`src/rtl/memory_arbiter.sv`:
```
// memory_arbiter: shares one main-memory port between the I-cache and the
// D-cache. A miss becomes a sequential block fill (one word issued per cycle,
// with returns steered to the owning cache). A D-side write-through becomes a
// single-word write.
//
// Ports
//   clk, rst                 clock, synchronous active-high reset
//   IReq/IAddr               I-cache miss request, held until IDone
//   DReq/DWr/DAddr/DDataIn   D-cache fill or write request, held until DDone
//   MemDataIn/MemDataValid   in-order read returns from main memory
//   MemAddr/MemDataOut/
//   MemEnable/MemWrite       registered main-memory command
//   FillData/FillWordIdx     returned word and its index in the block
//   IFillValid/DFillValid    FillData belongs to the I-cache / D-cache
//   IDone/DDone              one-cycle completion pulses
module memory_arbiter #(
  parameter  int WORDS_PER_BLOCK = 8,
  parameter  int ADDR_WIDTH      = 16,
  localparam int IDX_W           = $clog2(WORDS_PER_BLOCK),
  localparam int OFF_W           = IDX_W + 1
) (
  input  logic                  clk,
  input  logic                  rst,
  input  logic                  IReq,
  input  logic [ADDR_WIDTH-1:0] IAddr,
  input  logic                  DReq,
  input  logic                  DWr,
  input  logic [ADDR_WIDTH-1:0] DAddr,
  input  logic [15:0]           DDataIn,
  input  logic [15:0]           MemDataIn,
  input  logic                  MemDataValid,
  output logic [ADDR_WIDTH-1:0] MemAddr,
  output logic [15:0]           MemDataOut,
  output logic                  MemEnable,
  output logic                  MemWrite,
  output logic [15:0]           FillData,
  output logic [IDX_W-1:0]      FillWordIdx,
  output logic                  IFillValid,
  output logic                  DFillValid,
  output logic                  IDone,
  output logic                  DDone
);

  typedef enum logic [2:0] {IDLE, I_FILL, D_FILL, D_WRITE, DONE} state_t;

  localparam logic [IDX_W:0]   NWORDS   = (IDX_W+1)'(WORDS_PER_BLOCK);
  localparam logic [IDX_W-1:0] LAST_IDX = IDX_W'(WORDS_PER_BLOCK - 1);

  state_t                     state;
  logic                       last_d;     // last owner: 1 = D-side, 0 = I-side
  logic [ADDR_WIDTH-OFF_W-1:0] blk;       // block address latched at grant
  logic [IDX_W:0]             issue_cnt;  // words issued so far (0..WORDS)
  logic [IDX_W-1:0]           ret_cnt;    // words returned so far

  // Byte-offset bits of the request addresses are not needed for fills.
  logic unused_addr_bits;
  assign unused_addr_bits = ^{IAddr[OFF_W-1:0], DAddr[0]};

  always_ff @(posedge clk) begin
    if (rst) begin
      state      <= IDLE;
      last_d     <= 1'b0;
      blk        <= '0;
      issue_cnt  <= '0;
      ret_cnt    <= '0;
      MemAddr    <= '0;
      MemDataOut <= '0;
      MemEnable  <= 1'b0;
      MemWrite   <= 1'b0;
      IDone      <= 1'b0;
      DDone      <= 1'b0;
    end else begin
      case (state)
        IDLE: begin
          // On conflict serve the side that did not go last.
          if (DReq && (!IReq || !last_d)) begin
            last_d <= 1'b1;
            if (DWr) begin
              state      <= D_WRITE;
              MemAddr    <= {DAddr[ADDR_WIDTH-1:1], 1'b0};
              MemDataOut <= DDataIn;
              MemEnable  <= 1'b1;
              MemWrite   <= 1'b1;
            end else begin
              state     <= D_FILL;
              blk       <= DAddr[ADDR_WIDTH-1:OFF_W];
              MemAddr   <= {DAddr[ADDR_WIDTH-1:OFF_W], {IDX_W{1'b0}}, 1'b0};
              MemEnable <= 1'b1;
              issue_cnt <= (IDX_W+1)'(1);
              ret_cnt   <= '0;
            end
          end else if (IReq) begin
            last_d    <= 1'b0;
            state     <= I_FILL;
            blk       <= IAddr[ADDR_WIDTH-1:OFF_W];
            MemAddr   <= {IAddr[ADDR_WIDTH-1:OFF_W], {IDX_W{1'b0}}, 1'b0};
            MemEnable <= 1'b1;
            issue_cnt <= (IDX_W+1)'(1);
            ret_cnt   <= '0;
          end
        end

        I_FILL, D_FILL: begin
          // Issue side: one word per cycle until the block is fully requested.
          if (issue_cnt < NWORDS) begin
            MemAddr   <= {blk, issue_cnt[IDX_W-1:0], 1'b0};
            issue_cnt <= issue_cnt + 1'b1;
          end else begin
            MemEnable <= 1'b0;
            MemAddr   <= '0;
          end
          // Return side: runs independently since returns overlap issues.
          if (MemDataValid) begin
            ret_cnt <= ret_cnt + 1'b1;
            if (ret_cnt == LAST_IDX) begin
              state     <= DONE;
              MemEnable <= 1'b0;
              MemAddr   <= '0;
              if (state == D_FILL) DDone <= 1'b1;
              else                 IDone <= 1'b1;
            end
          end
        end

        D_WRITE: begin
          state      <= DONE;
          MemAddr    <= '0;
          MemDataOut <= '0;
          MemEnable  <= 1'b0;
          MemWrite   <= 1'b0;
          DDone      <= 1'b1;
        end

        DONE: begin
          state <= IDLE;
          IDone <= 1'b0;
          DDone <= 1'b0;
        end

        default: state <= IDLE;
      endcase
    end
  end

  // Read returns pass straight through to the owning cache in the same cycle.
  logic fill_hit;
  assign fill_hit    = MemDataValid && (state == I_FILL || state == D_FILL);
  assign IFillValid  = fill_hit && (state == I_FILL);
  assign DFillValid  = fill_hit && (state == D_FILL);
  assign FillData    = fill_hit ? MemDataIn : 16'h0000;
  assign FillWordIdx = fill_hit ? ret_cnt : '0;

endmodule
```
`config.mk`:
```
export PLATFORM = ihp-sg13g2
export DESIGN_NAME = memory_arbiter
export DESIGN_NICKNAME = d
export VERILOG_FILES = /design/src/rtl/memory_arbiter.sv
export SDC_FILE = /design/constraint.sdc
export NUM_CORES = 1
export LEC_CHECK = 0
export BUFFER_PORTS_ARGS = -buffer_cell sg13g2_buf_2
export CORE_ASPECT_RATIO = 1.25
export CORE_MARGIN = 20
export CORE_UTILIZATION = 50
export CTS_CLUSTER_SIZE = 4
export DETAILED_ROUTE_END_ITERATION = 12
export HOLD_SLACK_MARGIN = 0.03
export PLACE_DENSITY = 0.85
export SYNTH_ARGS = -nofsm -noshare
export SYNTH_HDL_FRONTEND = slang
export SYNTH_SLANG_ARGS = --single-unit
```
`constraint.sdc`:
```
create_clock -name clk -period 3.3 [get_ports clk]
set_input_delay 0.495 -clock clk [delete_from_list [all_inputs] [get_ports clk]]
set_output_delay 0.495 -clock clk [all_outputs]
set_load 0.02 [all_outputs]
```
==> impl_metrics.sql, run 1 <==
INSERT INTO impl_metrics (metric_group, metric, value, unit) VALUES
('clock_tree', 'cts_tree', 'done', ''),
('die', 'die-area', '0.0234', 'mm²'),
('timing', 'pins_over_their_fanout_limit', '1', ''),
('clock_tree', 'clk_path_buf_depth', '2', ''),
('run_status', 'run_status', 'finished, violations left', ''),
('clock_tree', 'clock_tree.root_cell', 'buf_4', ''),
('die', 'die-height', '166', 'µm'),
('place', 'dp_cells', '594', ''),
('routing', 'metal3_length', '6.10', 'mm'),
('routing', 'vias', '3456', ''),
('worst_setup_path', 'r2r_setup_slack', '1.53', 'ns'),
('routing', 'drt_first_pass_iters', '4', ''),
('worst_setup_path', 'worst-r2r-cell-count', '9', ''),
('worst_hold_path', 'hold-path-endpoint', 'MemAddr[6]', ''),
('flow_run', 'drv.max_cap_violation_count', '0', ''),
('worst_hold_path', 'worstHoldPathCells', '2', ''),
('worst_setup_path', 'setup.worst_path.end_class', 'output port', ''),
('clock_tree', 'ctsHtreeMaxLevel', '4', ''),
('worst_setup_path', 'cpMaxStageDelayCell', 'nor3_1', ''),
('global_routing', 'grt_antenna_before_repair', '0', ''),
('worst_setup_path', 'worst_r2r_endpoint', 'blk[5]', ''),
('synth', 'synth_cell_type_count', '31', ''),
('timing', 'drv_slew', '0', ''),
('global_routing', 'grt_pass1_wl', '22.2', 'mm'),
('routing', 'route.final.wire_length', '14.4', 'mm'),
('timing', 'rsz_0062_raised_after_global_routing', 'no', ''),
('worst_setup_path', 'crit_fanout', '8', ''),
('worst_setup_path', 'setup.worst_path.start', 'state[1]', ''),
('worst_hold_path', 'hold_path_startpoint', 'blk[2]', ''),
('final_layout', 'n_antenna_cell', '0', ''),
('final_layout', 'post_layout_nonfiller_instances', '617', ''),
('final_layout', 'layout_commonest_cell', 'buf_2', ''),
('place', 'final_weighted_congestion_of_routability_driven_global_placement', '0.594', ''),
('worst_setup_path', 'required_arrival_time_at_the_worst_endpoint', '2.80', 'ns'),
('die', 'floorplan.tapcells', '0', ''),
('die', 'core', '0.0121', 'mm²'),
('routing', 'drt_first_iter_violations', '213', ''),
('clock_tree', 'reg_clk_slew_reported_paths', '0.03', 'ns'),
('timing', 'fin_crit', '2.26', 'ns'),
('final_layout', 'finalInstanceArea', '0.00820', 'mm²'),
('timing', 'post-route-period-util', '68.6', '%'),
('global_routing', 'first_global_vias', '3366', ''),
('synth', 'yosys_warnings', '1', ''),
('clock_tree', 'cts_buffers', '17', ''),
('worst_setup_path', 'timing.setup.critical_path_class', 'register to output port', ''),
('timing', 'setup_viol', '0', ''),
('final_layout', 'layout.cells.most_common_list', 'buf_2 (120), dfrbpq_1 (58), tiehi (58)', ''),
('final_layout', 'fin_nets', '683', ''),
('clock_tree', 'cts.repair.resized', '0', ''),
('run_status', 'violations', 'fanout limit', ''),
('clock_tree', 'clock_latency', '0.33', 'ns'),
('global_routing', 'grt_remaining_overflow', '0', ''),
('worst_setup_path', 'cp.arrival', '1.77', 'ns'),
('place', 'dpl.hpwl', '11.9', 'mm'),
('timing', 'fin_worst_skew', '0.00349', 'ns'),
('final_layout', 'layout-area-overhead-vs-synth', '28.9', '%'),
('place', 'port-buffer-count', '120', ''),
('routing', 'detail_route.wirelength.metal2', '7.62', 'mm'),
('synth', 'synth.cell_area', '0.00636', 'mm²'),
('worst_setup_path', 'cpMostUsedCell', 'buf_1', ''),
('synth', 'ys_dominant_reg_cell', 'dfrbpq_1', ''),
('worst_setup_path', 'peak_per_stage_delay_on_the_critical_path', '0.38', 'ns'),
('final_layout', 'final_layout_size_suffix_gt1_share', '25.9', '%'),
('synth', 'share_of_the_yosys_chip_area_belonging_to_registers', '44.7', '%'),
('power_and_ir_drop', 'power-per-cell-area', '273', 'mW/mm²'),
('die', 'start_util', '52.4', '%'),
('place', 'placement.cell_area', '0.00778', 'mm²'),
('worst_setup_path', 'worstPathCellList', 'buf_1, xnor2_1, nor3_1, buf_1, and2_1, buf_2', ''),
('routing', 'avgViaCountPerCell', '5.60', ''),
('timing', 'worst_slew_pin_slew', '0.399', 'ns'),
('final_layout', 'fillCellCount', '617', '');
[routing by layer]
layer,GRT usage (%),part of all wire (%),vias up
Metal1,-,-,1835
Metal5,0,0,-
Metal3,12.5,42,116
Metal4,0.430,4.4,0
Metal2,22.0,53,1505
[critical path: cells and delay by family (launching register included)]
family | cells | cell delay [ns]
XOR/XNOR | 1 | 0.23
AND/OR/NAND/NOR | 2 | 0.50
flip-flops | 1 | 0.21
buffers and inverters | 3 | 0.51
[per-stage QoR]
step | utilization, % | setup WS (ns) | total power (W)
3_3_place_gp | 64.1 | 1.42 | 0.00165
3_5_place_dp | 64.1 | 1.38 | 0.00166
4_1_cts | 67.6 | 1.04 | 0.00225
5_1_grt | 67.6 | 0.859 | 0.00234
6_report | 67.6 | 1.04 | 0.00224
2_1_floorplan | - | 1.75 | 0.00153
[registers in the layout, indices dropped and copies added, names as in the netlist]
signal      count
DDone           1
IDone           1
MemAddr        15
MemDataOut     16
MemEnable       1
MemWrite        1
blk            12
issue_cnt       4
last_d          1
ret_cnt         3
state           3
[area by class of cell]
| class | instances | area, µm² | share of cell area, % |
|---|---|---|---|
| clock buffer | 17 | 392 | 4.78 |
| clock inverter | 6 | 32.7 | 0.398 |
| inverter | 28 | 152 | 1.86 |
| multi-input combinational | 285 | 2950 | 35.9 |
| sequential | 58 | 2840 | 34.6 |
| tie | 59 | 428 | 5.22 |
| timing repair buffer | 164 | 1410 | 17.2 |
[report_power, final]
| group | total (W) | internal, W | switching (W) |
|---|---|---|---|
| clock | 0.000579 | 0.000370 | 0.000209 |
| combinational | 0.000521 | 0.000211 | 0.000310 |
| sequential | 0.00114 | 0.00109 | 0.0000421 |
[worst max path at each step]
stage | endpoint | slack (ns) | cells past startpoint
after floorplan | FillData[10] | 1.75 | 5
after CTS | FillData[5] | 1.04 | 6
final | FillData[3] | 1.04 | 6
after global routing | FillData[3] | 0.86 | 6
after global placement | FillData[4] | 1.42 | 6
after detailed placement | FillData[5] | 1.38 | 6
[cells by family after synthesis]
group | count (synthesis) | share of synthesized area [%]
and+or+nand+nor | 152 | 22.8
AOI/OAI and AO/OA | 132 | 23.3
buffers and inverters | 64 | 8.81
DFF | 58 | 44.7
other | 2 | 0.228
xor gates and xnor gates | 1 | 0.228
[Yosys cell counts (all sizes together), types with 2 or more instances]
library cell	n	area [µm²]
dfrbpq	58	2840
nand2	35	287
o21ai	35	318
a21oi	37	385
a221oi	16	232
buf	36	408
and2	32	290
a21o	39	495
and3	13	165
inv	28	152
nor3	19	187
nor2	12	87.1
a22oi	5	54.2
nand4	15	163
nand2b	3	27.2
nand3	9	81.6
or2	2	18.1
nor2b	6	61.7
nor4	5	65.3
No activity file was read; power rests on OpenSTA's default activity.
==> inputs of run 2 (changes only) <==
ABC_AREA = 1   (was not set)
PLACE_DENSITY = 0.87   (was 0.85)
clock period = 2.32 ns   (was 3.3 ns; I/O delays follow)
==> impl_metrics.sql, run 2 <==
INSERT INTO impl_metrics (metric_group, metric, value, unit) VALUES
('clock_tree', 'clock_latency', '0.33', 'ns'),
('synth', 'netlist.area_leader.share', '49.7', '%'),
('clock_tree', 'cts_tree', 'done', ''),
('routing', 'final_antenna_net_count', '0', ''),
('synth', 'synth_comb_area_leader', 'simple AND/OR/NAND/NOR gates', ''),
('synth', 'synthesized_area_per_cell', '15.5', 'µm²'),
('worst_setup_path', 'critical_path.startpoint_type', 'register', ''),
('clock_tree', 'ctsHtreeMaxLevel', '4', ''),
('clock_tree', 'postCtsHoldBufs', '0', ''),
('final_layout', 'layout.cells.most_common_list', 'buf_2 (120), dfrbpq_1 (58), tiehi (58)', ''),
('final_layout', 'n_antenna_cell', '0', ''),
('synth', 'synth_seq_cells', '58', ''),
('global_routing', 'grt_pass1_wl', '19.4', 'mm'),
('die', 'io_pins', '127', ''),
('global_routing', 'track_usage', '8.20', '%'),
('timing', 'rsz_0062_raised_after_global_routing', 'no', ''),
('power_and_ir_drop', 'ir_drop', '5160', 'µV'),
('worst_setup_path', 'required_arrival_time_at_the_worst_endpoint', '1.97', 'ns'),
('final_layout', 'final_layout_size_suffix_gt1_share', '31.3', '%'),
('worst_setup_path', 'worst-r2r-cell-count', '10', ''),
('clock_tree', 'clk_path_buf_depth', '2', ''),
('die', 'die-area', '0.0216', 'mm²'),
('worst_hold_path', 'worstHoldPathCells', '2', ''),
('synth', 'ys_top_cells_by_count', 'dfrbpq_1 (58), nor2_1 (52), o21ai_1 (49)', ''),
('die', 'start_util', '53.1', '%'),
('synth', 'yosys_warnings', '1', ''),
('synth', 'ys_top_cells_by_area', 'dfrbpq_1 (50%), o21ai_1 (7.8%), nor2_1 (6.6%), a21oi_1 (6.0%), nand2_1 (3.8%)', ''),
('power_and_ir_drop', 'p_leak', '248', 'nW'),
('timing', 'fin_crit', '1.86', 'ns'),
('synth', 'ys_dominant_reg_cell', 'dfrbpq_1', ''),
('die', 'core', '0.0108', 'mm²'),
('place', 'final_weighted_congestion_of_routability_driven_global_placement', '0.537', ''),
('routing', 'detail_route.wirelength.metal2', '7.26', 'mm'),
('routing', 'detail_route.drc_violations', '0', ''),
('die', 'die-height', '160', 'µm'),
('routing', 'vias', '3018', ''),
('routing', 'avgViaCountPerCell', '5.24', ''),
('global_routing', 'grt_remaining_overflow', '0', ''),
('synth', 'synth_compound_area_share', '19.1', '%'),
('global_routing', 'first_global_vias', '2884', ''),
('clock_tree', 'reg_clk_slew_reported_paths', '0.03', 'ns'),
('routing', 'metal3_length', '5.11', 'mm'),
('worst_hold_path', 'timing.hold.worst.class', 'input port to register', ''),
('power_and_ir_drop', 'power-per-cell-area', '515', 'mW/mm²'),
('worst_setup_path', 'worst_r2r_endpoint', 'MemAddr[15]', ''),
('clock_tree', 'clock_sinks', '58', ''),
('timing', 'post-route-period-util', '80.3', '%'),
('synth', 'share_of_the_yosys_chip_area_belonging_to_registers', '49.7', '%'),
('routing', 'route.final.wire_length', '13.0', 'mm'),
('worst_setup_path', 'launching_point_of_the_worst_reg2reg_path', 'state[2]', ''),
('synth', 'synth_cell_type_count', '27', ''),
('worst_setup_path', 'crit_fanout', '8', ''),
('routing', 'detail_route.wl_per_cell', '22.6', 'µm'),
('synth', 'xor_xnor_portion_of_the_synthesized_cell_area', '0', '%'),
('die', 'rows', '30', ''),
('timing', 'timing.hold.ws', '0.200', 'ns'),
('final_layout', 'layout_commonest_cell', 'buf_2', ''),
('place', 'dpl.hpwl', '10.8', 'mm'),
('synth', 'yosysTopAreaCell', 'dfrbpq_1', ''),
('clock_tree', 'cts.repair.resized', '0', ''),
('synth', 'syn-instance-count', '370', ''),
('timing', 'fin_worst_skew', '0.00524', 'ns'),
('timing', 'setup_viol', '0', ''),
('global_routing', 'grt_antenna_before_repair', '0', ''),
('clock_tree', 'cts_buffers', '17', ''),
('final_layout', 'layout-area-overhead-vs-synth', '31.7', '%'),
('worst_setup_path', 'cp.arrival', '1.52', 'ns'),
('timing', 'report.final.hold_viol_count', '0', ''),
('global_routing', 'maximum_number_of_pins_on_one_net_before_global_route_repair', '17', ''),
('synth', 'synth.cell_area', '0.00572', 'mm²'),
('worst_hold_path', 'hold-path-endpoint', 'blk[11]', ''),
('timing', 'drv_slew', '0', ''),
('timing', 'pins_over_their_fanout_limit', '1', ''),
('worst_setup_path', 'r2r_setup_slack', '0.83', 'ns'),
('timing', 'worst_slew_pin_slew', '0.235', 'ns'),
('worst_setup_path', 'timing.setup.critical_path_class', 'register to output port', ''),
('flow_run', 'drv.max_cap_violation_count', '0', ''),
('synth', 'post_synth_and_or_nand_nor_area_fraction', '22.9', '%'),
('timing', 'tns', '0', 'ns'),
('final_layout', 'largest_register_ff_count', '16', ''),
('run_status', 'run_status', 'finished, violations left', ''),
('routing', 'drt_first_iter_violations', '184', ''),
('clock_tree', 'cts_post_setup_buffers_inserted', '0', ''),
('final_layout', 'fin_nets', '642', ''),
('die', 'floorplan.die.width', '136', 'µm'),
('worst_setup_path', 'setup.worst_path.end_class', 'output port', ''),
('final_layout', 'largest_registers', 'MemDataOut: 16 flops, MemAddr: 15 flops, blk: 12 flops', ''),
('final_layout', 'registers.top_by_ff_count', 'MemDataOut', ''),
('timing', 'slew_headroom', '90.6', '%'),
('routing', 'drt_first_pass_iters', '4', ''),
('timing', 'max_freq', '537', 'MHz'),
('place', 'port-buffer-count', '120', ''),
('run_status', 'violations', 'fanout limit', ''),
('synth', 'synth.mux.area_fraction', '0', '%'),
('die', 'floorplan.tapcells', '0', ''),
('routing', 'dr_wl_metal4', '664', 'µm'),
('synth', 'synth.most_common_cell', 'dfrbpq_1', ''),
('clock_tree', 'clock_tree.root_cell', 'buf_4', ''),
('worst_hold_path', 'hold_path_startpoint', 'rst', '');
-- run 2: per-stage QoR --
| step | cells | power (W) | util [%] | instance area, µm² | worst slack, ns |
|---|---|---|---|---|---|
| after floorplan | 427 | 0.00276 | - | 6130 | 1.04 |
| after global placement | 553 | 0.00302 | 65.9 | 7110 | 0.789 |
| after detailed placement | 553 | 0.00308 | 65.9 | 7110 | 0.753 |
| after CTS | 576 | 0.00390 | 69.9 | 7530 | 0.435 |
| after global routing | 576 | 0.00409 | 69.9 | 7530 | 0.273 |
| final | 576 | 0.00388 | 69.9 | 7530 | 0.456 |
-- run 2: how the worst max path moves through the flow --
| stage | slack, ns | cells past startpoint | start | to |
|---|---|---|---|---|
| CTS | 0.44 | 8 | state[2] | FillData[12] |
| detailed placement | 0.75 | 11 | IReq | MemDataOut[10] |
| finish | 0.46 | 8 | state[2] | FillData[9] |
| global placement | 0.79 | 11 | IReq | MemDataOut[15] |
| global route | 0.27 | 8 | state[2] | FillData[12] |
| floorplan | 1.04 | 7 | state[1] | FillData[10] |
-- run 2: worst max-delay path, cell delays in order (launching register included) --
cell      delay (ns)
dfrbpq_1        0.18
buf_1           0.17
nor3_1          0.17
nor2_1          0.12
nor2_1          0.13
inv_2           0.08
buf_1           0.14
nor2b_1         0.08
buf_2           0.12
-- run 2: routing by layer --
metal / vias up / GRT usage, % / part of all wire, %
Metal5: - / 0 / 0
Metal4: 0 / 0 / 5.1
Metal3: 93 / 11.0 / 39
Metal2: 1305 / 23.0 / 56
Metal1: 1620 / - / -
-- run 2: kinds of logic after synthesis --
family	count (synthesis)
flops	58
buf+inv	45
other cells	2
compound gates	112
simple gates	153
-- run 2: report_power, final --
part           total, W  switching [W]  internal, W
clock          0.000813       0.000287     0.000525
sequential      0.00181       0.000109      0.00170
combinational   0.00126       0.000826     0.000431
total           0.00388        0.00122      0.00266
-- run 2: cell type report --
type	count	area [µm²]
Fill cell	537	3250
Sequential cell	58	2840
Multi-Input combinational cell	265	2400
Timing Repair Buffer	147	1280
Tie cell	59	428
Clock buffer	17	392
Inverter	24	152
Clock inverter	6	32.7
